<file path="config.mk">
export PLATFORM = asap7
export DESIGN_NAME = serializer_vc_scheduler
export DESIGN_NICKNAME = d
export VERILOG_FILES = /design/src/rtl/serializer_vc_scheduler.sv
export SDC_FILE = /design/constraint.sdc
export NUM_CORES = 1
export LEC_CHECK = 0
export BUFFER_PORTS_ARGS = -buffer_cell BUFx2_ASAP7_75t_R
export CELL_PAD_IN_SITES_DETAIL_PLACEMENT = 0
export CELL_PAD_IN_SITES_GLOBAL_PLACEMENT = 1
export CORE_MARGIN = 3
export CORE_UTILIZATION = 37
export CORNER = BC
export CTS_BUF_LIST = BUFx8_ASAP7_75t_R
export DETAILED_ROUTE_END_ITERATION = 8
export GPL_ROUTABILITY_DRIVEN = 0
export PLACE_DENSITY_LB_ADDON = 0.1
export SLEW_MARGIN = 10
export SYNTH_ARGS = -nofsm -noshare
export SYNTH_HDL_FRONTEND = slang
export SYNTH_SLANG_ARGS = --single-unit
</file>
<file path="constraint.sdc">
# times in ps, capacitances in fF
create_clock -name clk -period 271 [get_ports clk]
set_input_delay 54.2 -clock clk [delete_from_list [all_inputs] [get_ports clk]]
set_output_delay 54.2 -clock clk [all_outputs]
set_load 5 [all_outputs]
</file>
<file path="src/rtl/serializer_vc_scheduler.sv">
// Round-robin, credit-gated virtual-channel scheduler feeding a shared flit serializer.
// One flit is launched per serializer occupancy window; per-VC downstream credits are tracked locally.
module serializer_vc_scheduler #(
    parameter int unsigned CREDITS    = 4,
    parameter int unsigned SER_CYCLES = 16
) (
    input  logic         clk,
    input  logic         rst,
    input  logic [3:0]   req,
    input  logic [255:0] req_data,
    input  logic [3:0]   credit_ret,
    output logic [3:0]   grant,
    output logic [63:0]  ser_data,
    output logic         ser_valid,
    output logic [1:0]   ser_vc,
    output logic         busy,
    output logic         cred_err
);

    localparam int unsigned CW          = $clog2(CREDITS + 1);
    localparam int unsigned HOLD_CYCLES = (SER_CYCLES > 2) ? SER_CYCLES - 2 : 1;
    localparam int unsigned HW          = (HOLD_CYCLES > 1) ? $clog2(HOLD_CYCLES) : 1;
    localparam logic [CW-1:0] CRED_MAX  = CW'(CREDITS);
    localparam logic [HW-1:0] HOLD_LAST = HW'(HOLD_CYCLES - 1);

    typedef enum logic [1:0] {IDLE, LAUNCH, HOLD} state_t;

    state_t          state;
    logic [1:0]      rr_ptr;
    logic [HW-1:0]   hold_cnt;
    logic [CW-1:0]   credit [4];
    logic [3:0]      eligible;
    logic            found;
    logic [1:0]      winner;
    logic [1:0]      arb_idx;

    always_comb begin
        eligible = '0;
        for (int i = 0; i < 4; i++) begin
            eligible[i] = req[i] && (credit[i] != '0);
        end
    end

    // Round-robin search starting at rr_ptr, wrapping 3 -> 0.
    always_comb begin
        found   = 1'b0;
        winner  = rr_ptr;
        arb_idx = rr_ptr;
        for (int k = 0; k < 4; k++) begin
            arb_idx = rr_ptr + 2'(k);
            if (!found && eligible[arb_idx]) begin
                found  = 1'b1;
                winner = arb_idx;
            end
        end
    end

    always_ff @(posedge clk) begin
        if (rst) begin
            state     <= IDLE;
            rr_ptr    <= '0;
            hold_cnt  <= '0;
            grant     <= '0;
            ser_data  <= '0;
            ser_valid <= 1'b0;
            ser_vc    <= '0;
            busy      <= 1'b0;
            cred_err  <= 1'b0;
            for (int i = 0; i < 4; i++) begin
                credit[i] <= CRED_MAX;
            end
        end else begin
            case (state)
                IDLE: begin
                    if (found) begin
                        state     <= LAUNCH;
                        ser_valid <= 1'b1;
                        grant     <= 4'b0001 << winner;
                        ser_data  <= req_data[{winner, 6'd0} +: 64];
                        ser_vc    <= winner;
                        rr_ptr    <= winner + 2'd1;
                    end
                end
                LAUNCH: begin
                    ser_valid <= 1'b0;
                    grant     <= '0;
                    hold_cnt  <= '0;
                    state     <= (SER_CYCLES > 2) ? HOLD : IDLE;
                end
                HOLD: begin
                    if (hold_cnt == HOLD_LAST) begin
                        state <= IDLE;
                    end else begin
                        hold_cnt <= hold_cnt + HW'(1);
                    end
                end
                default: state <= IDLE;
            endcase

            // Covers the serializer's full occupancy: the first IDLE cycle after HOLD is its last busy cycle.
            busy <= (state != IDLE) || found;

            // Credits keep counting in every state; a return at full credit saturates and flags.
            for (int i = 0; i < 4; i++) begin
                case ({grant[i], credit_ret[i]})
                    2'b10: credit[i] <= credit[i] - CW'(1);
                    2'b01: begin
                        if (credit[i] == CRED_MAX) begin
                            cred_err <= 1'b1;
                        end else begin
                            credit[i] <= credit[i] + CW'(1);
                        end
                    end
                    default: ;
                endcase
            end
        end
    end

endmodule
</file>
==> key figures, run 1 <==
Clock network
  – Bufs on Longest Clock Path: 2
  – CTS tree: built
  – Cts hold-fix bufs: 0
  – CTS buffer count: 9
  – Setup Fix Bufs, Post-CTS: 0
  – Sink Count: 93
  – Insertion delay to the later sink of the worst-skew pair: 45 ps
  – Root Buffer: BUFx8
  – Clock-pin slew on the worst setup and hold paths: 19 ps
  – Post-CTS sizing: 0
  – Max H-tree Level: 3

Timing
  – Fmax: 3690 MHz
  – Final count of hold timing violations: 0
  – Layout Skew: ~5 ps
  – Final period util: 99.9%
  – RSZ-0062 raised after global routing: no
  – Slew Limit Fails: 0
  – Slew @ Worst Pin: 142 ps
  – Minimum clock period: 271 ps
  – Setup_tns: 0 ps
  – Rel. slew slack: a little under three fifths
  – Endpoints failing setup: 0

Power
  – Total Power: between 0.003 and 0.004 W
  – PwrDens: 29300 mW/mm²
  – Sw Ratio: 41.5%
  – Internal power: 0.00207 W
  – P_sw: about 0.0015 W
  – Reg power frac: 27.0%
  – Clk pwr share: 10.6%
  – Part of the power in combinational logic: 62.3%
  – Peak VDD IR: ~8 mV
  – Leakage dissipation: 76.5 nW

Synthesis
  – Syn Inst Count: 781
  – Post-synthesis compound-gate area fraction: a little under two fifths
  – Simple-gate area share of the yosys netlist: between 15 and 20%
  – Synth top area share: 29.3%
  – Syn avg cell area: between 0.1 and 0.15 µm²
  – Cell variety after synth: 36
  – Ys async rst share: 0%
  – Register area share after synthesis: 29.3%
  – YS warnings: 1
  – Ranking of synthesized cells by area: DFFHQNx1 (29%), OA21x2 (15%), AND3x1 (13%)
  – Syn Nets: 1049
  – Xor-xnor portion of the synthesized cell area: 1.92%
  – Syn Std Cell Area: approximately 92 µm²
  – Main combinational cell family by area after synthesis: compound AO/OA/AOI/OAI gates
  – Main synth FF type: DFFHQNx1
  – Seq cells post-synth: 93
  – Adder-cell share of the synthesized area: less than 1%
  – Yosys top cell by area: DFFHQNx1

Global route
  – Grt total ovfl: 0
  – Global-route wire length before repair: about 5.1 mm
  – GRT Total Usage: 8.83%
  – Largest net degree at the start of global routing: 68
  – Vias in the first global route: around 8000

Routing
  – M3 Routed Length: 1.35 mm
  – DRC Markers: 0
  – M4 WL: 601 µm
  – Drt pass-1 iters: 4
  – DR iter-0 viols: 362
  – Routed WL: 3.70 mm
  – Routed WL per cell: around 3.1 µm
  – WL M2: approximately 1.2 mm
  – Antenna Violating Nets Remaining: 0
  – Routed vias/inst: 7.41
  – Total vias in the final route: 8963

Die
  – Std cell rows: 57
  – Die ar.: approximately 480 µm²
  – Core footprint: 243 µm²
  – # IOs: 339
  – Die height: 21.8 µm
  – Die W: ~22 µm
  – Initial Util: a little under two fifths

Min path
  – Hold WC Path Type: in -> reg

Final layout
  – Non-filler cells, final: 1209
  – Layout cell share with drive strength beyond 1: slightly above 50%
  – Antenna cells: 0
  – Multi-input gate area: 54.8 µm²
  – Filler cells: 1403
  – Post-layout nets: between 1000 and 1500
  – FF+latch area: approximately 27 µm²
  – Area grow syn2layout: 30.8%

Placement
  – DP Wirelength: 2.95 mm
  – IO buf count: 338
  – # placed instances: roughly 1200

Critical path
  – Worst reg-to-reg setup slack: 0.3 ps
  – FF-to-FF End: ser_data[34]
  – Worst r2r src: credit[3][0]
  – Critical path origin: credit[3][0]
  – CP max FO: 67
  – Setup CP Type: reg -> reg
  – Cell depth of the worst flop-to-flop path: 7
  – Worst Setup End Kind: flop
  – Worst EP arrival: 312 ps
  – Worst Setup EP: ser_data[34]
  – Worst Path Required: 312 ps
  – Type of origin of the critical path: flop

Outcome
  – Status: finished, final reports clean

Flow run
  – Total of max-cap violations: 0
[worst min-delay path by stage]
stage,start,endpoint,depth (start not counted)
floorplan,ser_valid,ser_valid,1
global placement,ser_valid,ser_valid,1
detailed placement,ser_valid,ser_valid,1
CTS,rst,rr_ptr[0],2
global route,rst,rr_ptr[0],2
finish,rst,credit[3][0],2
[metal layers]
| layer | share of wire [%] | global-route usage, % | up-vias |
|---|---|---|---|
| M4 | 16 | 7.03 | 237 |
| M5 | 14 | 7.30 | 0 |
| M6 | 0 | 0 | 0 |
| M7 | 0 | 0 | - |
| M1 | - | - | 3424 |
| M2 | 33 | 16.7 | 4616 |
| M3 | 36 | 13.5 | 686 |
[Yosys cell counts, types with 6 or more instances]
cell type / instances
AND2x2: 19
AND3x1: 137
AO21x1: 79
AO221x1: 65
AOI21x1: 6
BUFx2: 46
BUFx3: 15
BUFx4f: 7
DFFHQNx1: 93
INVx1: 93
NAND2x1: 13
NOR2x1: 8
OA21x2: 137
OR3x1: 7
XNOR2x2: 9
[metrics by stage]
stage,utilization (%),instance area [µm²],hold WS (ps),setup slack [ps]
after floorplan,-,92.5,34.1,22.6
after global routing,49.8,121,31.7,1.01
after global placement,48.8,118,35.3,22.1
final,49.8,121,30.7,0.336
after detailed placement,48.8,118,35.4,18.8
after CTS,49.8,121,30.8,27.9
[power groups by stage]
stage,clock [W],combinational (W),sequential [W]
global route,0.000397,0.00231,0.000969
global placement,0,0.00222,0.000980
floorplan,0,0.00180,0.000977
finish,0.000377,0.00221,0.000959
detailed placement,0,0.00222,0.000979
CTS,0.000384,0.00222,0.000960
[area by class of cell]
| class | count | share of cell area [%] |
|---|---|---|
| Clock buffer | 9 | 1.30 |
| Clock inverter | 7 | 0.663 |
| Inverter | 93 | 3.36 |
| Multi-Input combinational cell | 521 | 45.3 |
| Sequential cell | 93 | 22.4 |
| Tap cell | 114 | 2.75 |
| Timing Repair Buffer | 372 | 24.2 |
[placed cells by master (no fill, tap or decap), types with 3 or more instances in the layout]
master and count:
AOI21x1 6, INVx1 93, OR3x1 7, AO221x1 65
XNOR2x2 9, BUFx24 3, BUFx3 21, OA211x2 4
DFFHQNx1 93, OR4x1 5, BUFx8 9, OA21x2 137
AOI22x1 3, OAI21x1 4, AND3x1 137, AND2x2 19
BUFx2 338, NOR2x1 8, AOI221x1 3, BUFx6f 10
AO21x1 79, NAND2x1 13
[sequential cells by signal (all words and copies together), names as in the netlist]
register / count
ser_data: 64
credit: 12
grant: 4
hold_cnt: 4
rr_ptr: 2
ser_vc: 2
state: 2
busy: 1
cred_err: 1
ser_valid: 1
[worst max-delay path: stages, from the launching register on]
cell	delay [ps]
DFFHQNx1	56
NAND3x2	14
AOI22x1	24
OAI21x1	30
BUFx24	31
AND3x1	29
OA21x2	16
AO221x1	21
[cells by family after synthesis]
family	after synthesis
flops	93
fa+ha+maj	2
simple gates	198
xor+xnor	11
compound gates	310
buf+inv	167
Power figures use the tool's default switching activity.
==> run 2, diff against run 1 <==
--- a/config.mk
+++ b/config.mk
@@ -16,4 +16,5 @@
 export GPL_ROUTABILITY_DRIVEN = 0
 export PLACE_DENSITY_LB_ADDON = 0.1
+export SETUP_SLACK_MARGIN = 15.0
 export SLEW_MARGIN = 10
 export SYNTH_ARGS = -nofsm -noshare
==> constraint.sdc (replaced) <==
# times in ps, capacitances in fF
create_clock -name clk -period 271 [get_ports clk]
set_input_delay 54.2 -clock clk [delete_from_list [all_inputs] [get_ports clk]]
set_output_delay 54.2 -clock clk [all_outputs]
set_load 10 [all_outputs]
==> key figures, run 2 (synthesis gave the netlist of run 1 again) <==
Die
  – Die W: 21.8 µm (unchanged)
  – Std cell rows: 57 (unchanged)
  – Core footprint: 243 µm² (unchanged)
  – Die height: 21.8 µm (unchanged)
  – # IOs: 339 (unchanged)
  – Initial Util: 38.1% (unchanged)
  – Die ar.: 476 µm² (unchanged)

Outcome
  – Status: finished, final reports clean (unchanged)

Clock network
  – CTS buffer count: 9 (unchanged)
  – Bufs on Longest Clock Path: 2 (unchanged)
  – Sink Count: 93 (unchanged)
  – Insertion delay to the later sink of the worst-skew pair: 45 ps (about the same)
  – CTS tree: built (unchanged)
  – Cts hold-fix bufs: 0 (unchanged)
  – Max H-tree Level: 3 (unchanged)
  – Root Buffer: BUFx8 (unchanged)
  – Clock-pin slew on the worst setup and hold paths: 19 ps (about the same)

Final layout
  – Antenna cells: 0 (unchanged)
  – Top reg by flops: ser_data (unchanged)
  – Layout cell share with drive strength beyond 1: 52.5% (was 51.8%)
  – Final instance area: 122 µm² (was 121 µm²)
  – Post-layout nets: 1365 (was 1358)
  – Regs by FF count: ser_data x64, credit x12 (unchanged)
  – Filler cells: 1404 (was 1403)
  – Multi-input gate area: 54.8 µm² (unchanged)
  – Area grow syn2layout: 31.9% (was 30.8%)
  – Max reg flops: 64 (unchanged)
  – Non-filler cells, final: 1216 (was 1209)
  – Commonest cells after routing, fill and taps aside: BUFx2 (338), AND3x1 (137), OA21x2 (137) (unchanged)
  – Most common cell after layout, fill and taps aside: BUFx2 (unchanged)
  – FF+latch area: 27.2 µm² (was 27.1 µm²)

Timing
  – Final worst slack: 18.6 ps (was 0.336 ps)
  – Fmax: 3960 MHz (was 3690 MHz)
  – Minimum clock period: 252 ps (was 271 ps)
  – Setup_tns: 0 ps (unchanged)
  – Final count of hold timing violations: 0 (unchanged)
  – Slew @ Worst Pin: 134 ps (was 142 ps)
  – Layout Skew: 4.98 ps (was 4.93 ps)
  – Final period util: 93.1% (was 99.9%)
  – RSZ-0062 raised after global routing: yes (was no)
  – Rel. slew slack: 58.0% (was 55.5%)
  – Endpoints failing setup: 0 (unchanged)
  – Slew Limit Fails: 0 (unchanged)

Placement
  – Post-DP Area: 118 µm² (unchanged)
  – IO buf count: 338 (unchanged)
  – DP Wirelength: 2.95 mm (unchanged)
  – Setup WS pre-CTS: 18.8 ps (unchanged)
  – # placed instances: 1192 (unchanged)

Critical path
  – Type of origin of the critical path: flop (unchanged)
  – Worst Path Required: 306 ps (was 312 ps)
  – CP max FO: 67 (unchanged)
  – Slowest Stage Delay on Critical Path: 49 ps (was 56 ps)
  – Setup CP Type: reg -> reg (unchanged)
  – Worst EP arrival: 288 ps (was 312 ps)
  – Critical path, cell by cell: NAND3x1 > AO22x2 > OAI21x1 > BUFx24 > AND3x1 > AO21x1 > AO221x1 (was NAND3x2 > AOI22x1 > OAI21x1 > BUFx24 > AND3x1 > OA21x2 > AO221x1)
  – Crit-path leading delay family: compound AO/OA/AOI/OAI gates (unchanged)
  – Worst Setup End Kind: flop (unchanged)
  – Slowest CP cell: DFFHQNx1 (unchanged)
  – WP buf/inv: 1 (unchanged)

Power
  – Total Power: 0.00387 W (was 0.00355 W)
  – Leakage dissipation: 77.7 nW (was 76.5 nW)
  – PwrDens: 31700 mW/mm² (was 29300 mW/mm²)
  – Peak VDD IR: 8.57 mV (was 7.79 mV)
  – Internal power: 0.00211 W (was 0.00207 W)
  – Part of the power in combinational logic: 65.4% (was 62.3%)
  – Clk pwr share: 9.7% (was 10.6%)
  – P_sw: 0.00176 W (was 0.00147 W)
  – Sw Ratio: 45.5% (was 41.5%)
  – Reg power frac: 24.8% (was 27.0%)

Routing
  – DRC Markers: 0 (unchanged)
  – M4 WL: 614 µm (was 601 µm)
  – Routed vias/inst: 7.40 (was 7.41)
  – DR top layer: M5 (unchanged)
  – Total vias in the final route: 8993 (was 8963)
  – Routed WL: 3.71 mm (was 3.70 mm)
  – Routed WL per cell: 3.05 µm (was 3.06 µm)
  – Drt pass-1 iters: 4 (unchanged)
  – DR iter-0 viols: 374 (was 362)
  – M3 Routed Length: 1.35 mm (about the same)
  – WL M2: 1.23 mm (was 1.24 mm)
  – Antenna Violating Nets Remaining: 0 (unchanged)

Global route
  – Vias in the first global route: 8047 (unchanged)
  – Global-route wire length before repair: 5.13 mm (unchanged)
  – Grt total ovfl: 0 (unchanged)
  – GRT Total Usage: 8.83% (unchanged)
  – Largest net degree at the start of global routing: 68 (unchanged)

Min path
  – Hold WC Path Type: in -> reg (unchanged)

Flow run
  – Total of max-cap violations: 0 (unchanged)
[run 2: cell count changes in the layout (fill, tap and decap cells not counted)]
cell	previous run	this run
BUFx6f	10	11
BUFx3	21	26
BUFx16f	0	1
DFFHQNx1	93	89
DFFHQNx2	0	4
[run 2: metal layers]
layer / GRT usage (%) / vias to the layer above
M7: 0 / -
M6: 0 / 0
M5: 7.30 / 0
M4: 7.03 / 239
M3: 13.5 / 700
M2: 16.7 / 4616
M1: - / 3438
[run 2: layout make-up]
type | instances | area share (%)
Tap cell | 114 | 2.73
Multi-Input combinational cell | 521 | 45.0
Sequential cell | 93 | 22.3
Clock buffer | 9 | 1.29
Clock inverter | 7 | 0.658
Inverter | 93 | 3.34
Timing Repair Buffer | 379 | 24.7
[run 2: stage by stage]
stage	hold slack (ps)	util, %
finish	31.0	50.2
global placement	35.3	48.8
floorplan	34.1	-
global route	31.7	50.2
detailed placement	35.4	48.8
CTS	30.8	49.8
[run 2: final timing paths]
check,start,to,slack (ps),depth (start not counted)
max,credit[2][2],ser_data[27],19,7
min,rst,rr_ptr[0],31,2
max reg2reg,credit[2][2],ser_data[27],19,7
min reg2reg,ser_valid,ser_valid,36,1
[run 2: timing repair]
item / 4_1_cts / 5_1_grt
resized for setup: 0 / 4
endpoints found under the setup margin: 0 / 45
endpoints found under the hold margin: 0 / 0
setup buffers: 0 / 7
[run 2: power by group through the flow]
stage	sequential, W	combinational, W	clock (W)
global route	0.000971	0.00263	0.000397
detailed placement	0.000979	0.00250	0
global placement	0.000980	0.00251	0
floorplan	0.000977	0.00208	0
finish	0.000961	0.00253	0.000377
CTS	0.000960	0.00251	0.000384
==> run 3, diff against run 2 <==
- PLACE_DENSITY_LB_ADDON: 0.1 -> 0.25
- clock period: 271 -> 280 ps (I/O delays scaled with it)
==> key figures, run 3 (synthesis gave the netlist of run 1 again) <==
Timing
  – Slew Limit Fails: 0 (unchanged)
  – Final worst slack: 6.67 ps (was 18.6 ps)
  – Final count of hold timing violations: 0 (unchanged)
  – Rel. slew slack: 65.4% (was 58.0%)
  – Fmax: 3660 MHz (was 3960 MHz)
  – Layout Skew: 4.79 ps (was 4.98 ps)
  – Setup_tns: 0 ps (unchanged)
  – Minimum clock period: 273 ps (was 252 ps)
  – Endpoints failing setup: 0 (unchanged)
  – Slew @ Worst Pin: 111 ps (was 134 ps)
  – Final period util: 97.6% (was 93.1%)
  – RSZ-0062 raised after global routing: no (was yes)
  – WHS: 34.9 ps (was 31.0 ps)

Critical path
  – Type of origin of the critical path: flop (unchanged)
  – CP max FO: 63 (was 67)
  – Slowest CP cell: DFFHQNx1 (unchanged)
  – Slowest Stage Delay on Critical Path: 51 ps (was 49 ps)
  – Worst reg-to-reg setup slack: 7 ps (was 19 ps)
  – FF-to-FF End: ser_data[1] (was ser_data[27])
  – Worst r2r src: credit[0][1] (was credit[2][2])
  – Worst Setup EP: ser_data[1] (was ser_data[27])
  – WP buf/inv: 1 (unchanged)
  – Critical path origin: credit[0][1] (was credit[2][2])
  – Worst Path Required: 321 ps (was 306 ps)
  – Crit-path leading delay family: compound AO/OA/AOI/OAI gates (unchanged)
  – Critical path, cell by cell: AND2x2 > AO221x1 > AO32x2 > BUFx24 > AND3x1 > AO21x1 > AO222x2 (was NAND3x1 > AO22x2 > OAI21x1 > BUFx24 > AND3x1 > AO21x1 > AO221x1)
  – Setup CP Type: reg -> reg (unchanged)
  – Worst EP arrival: 315 ps (was 288 ps)
  – Cell depth of the worst flop-to-flop path: 7 (unchanged)
  – Instance count on the critical path: 7 (unchanged)
  – Worst Setup End Kind: flop (unchanged)

Die
  – Core footprint: 243 µm² (unchanged)
  – Die W: 21.8 µm (unchanged)
  – # IOs: 339 (unchanged)
  – Std cell rows: 57 (unchanged)
  – Die ar.: 476 µm² (unchanged)
  – Initial Util: 38.1% (unchanged)
  – Die height: 21.8 µm (unchanged)

Routing
  – Antenna Violating Nets Remaining: 0 (unchanged)
  – Total vias in the final route: 8922 (was 8993)
  – M3 Routed Length: 1.32 mm (was 1.35 mm)
  – Routed WL: 3.68 mm (was 3.71 mm)
  – Drt pass-1 iters: 4 (unchanged)
  – DR iter-0 viols: 289 (was 374)
  – Routed WL per cell: 3.07 µm (was 3.05 µm)
  – M4 WL: 586 µm (was 614 µm)
  – DRC Markers: 0 (unchanged)
  – Routed vias/inst: 7.43 (was 7.40)
  – WL M2: 1.27 mm (was 1.23 mm)

Final layout
  – Top reg by flops: ser_data (unchanged)
  – Max reg flops: 64 (unchanged)
  – Regs by FF count: ser_data x64, credit x12 (unchanged)
  – Area grow syn2layout: 29.6% (was 31.9%)
  – Final instance area: 120 µm² (was 122 µm²)
  – Layout cell share with drive strength beyond 1: 51.4% (was 52.5%)
  – Fin util: 49.4% (was 50.2%)
  – Antenna cells: 0 (unchanged)
  – Filler cells: 1388 (was 1404)
  – Commonest cells after routing, fill and taps aside: BUFx2 (338), AND3x1 (137), OA21x2 (137) (unchanged)
  – Most common cell after layout, fill and taps aside: BUFx2 (unchanged)
  – Post-layout nets: 1350 (was 1365)

Global route
  – Vias in the first global route: 7964 (was 8047)
  – Global-route wire length before repair: 5.10 mm (was 5.13 mm)
  – GRT Total Usage: 8.77% (was 8.83%)
  – Grt total ovfl: 0 (unchanged)
  – Largest net degree at the start of global routing: 131 (was 68)

Clock network
  – Sink Count: 93 (unchanged)
  – Clock-pin slew on the worst setup and hold paths: 20 ps (was 19 ps)
  – Bufs on Longest Clock Path: 2 (unchanged)
  – CTS tree: built (unchanged)
  – Root Buffer: BUFx8 (unchanged)
  – Cts hold-fix bufs: 0 (unchanged)
  – CTS buffer count: 9 (unchanged)
  – Max H-tree Level: 3 (unchanged)
  – Insertion delay to the later sink of the worst-skew pair: 45 ps (about the same)

Outcome
  – Status: finished, final reports clean (unchanged)

Min path
  – Hold WC Path Type: in -> reg (unchanged)

Placement
  – DP Wirelength: 2.88 mm (was 2.95 mm)
  – Setup WS pre-CTS: 20.8 ps (was 18.8 ps)
  – IO buf count: 338 (unchanged)
  – Post-DP Area: 118 µm² (about the same)

Power
  – PwrDens: 30800 mW/mm² (was 31700 mW/mm²)
  – Peak VDD IR: 9.23 mV (was 8.57 mV)
  – Leakage dissipation: 75.5 nW (was 77.7 nW)

Flow run
  – Total of max-cap violations: 0 (unchanged)
run 3: cell count changes in the layout (fill, tap and decap cells not counted), sizes merged:
cell     previous run  this run
BUF               388       374
CKINVDC             1         0
run 3: worst reg2reg max path, delay by kind of cell, from the launching register on:
family / cells / stage delay (ps)
compound gates: 4 / 110
simple gates: 2 / 82
flops: 1 / 51
buf+inv: 1 / 27
run 3: layer usage:
metal	track usage, %	part of all wire [%]	vias to the layer above
M1	-	-	3409
M2	17.3	34	4576
M3	13.1	36	723
M4	6.32	16	214
M5	7.47	14	0
M6	0	0	0
M7	0	0	-
run 3: worst min path at each step:
stage,slack [ps],from,end,depth (start not counted)
final,35,rst,rr_ptr[0],2
after global routing,33,rst,rr_ptr[0],2
after CTS,33,rst,rr_ptr[0],2
after detailed placement,36,ser_valid,ser_valid,1
after global placement,35,ser_valid,ser_valid,1
after floorplan,34,ser_valid,ser_valid,1
run 3: stage by stage:
stage	power, W	instances
6_report	0.00370	1201
5_1_grt	0.00382	1201
4_1_cts	0.00372	1201
3_5_place_dp	0.00336	1185
3_3_place_gp	0.00336	1185
2_1_floorplan	0.00296	781
run 3: where the power goes:
| group | leakage [nW] | internal (W) | switching, W |
|---|---|---|---|
| clock | 1.85 | 0.000173 | 0.000195 |
| combinational | 58.7 | 0.00100 | 0.00140 |
| sequential | 15.0 | 0.000837 | 0.0000933 |
run 3: area by class of cell:
| cell class | count | area [µm²] | area share, % |
|---|---|---|---|
| repair buffers | 364 | 28.3 | 23.6 |
| inverters | 93 | 4.07 | 3.39 |
| multi-input cells | 521 | 54.8 | 45.7 |
| flip-flops and latches | 93 | 27.1 | 22.6 |
| clock inverters | 6 | 0.467 | 0.389 |
| clock buffers | 10 | 1.75 | 1.46 |
| well taps | 114 | 3.32 | 2.77 |
run 3: what timing repair did:
| item | CTS | global route |
|---|---|---|
| endpoints found under the setup margin | 0 | 63 |
| setup buffers | 0 | 0 |
| gates resized for setup | 0 | 1 |
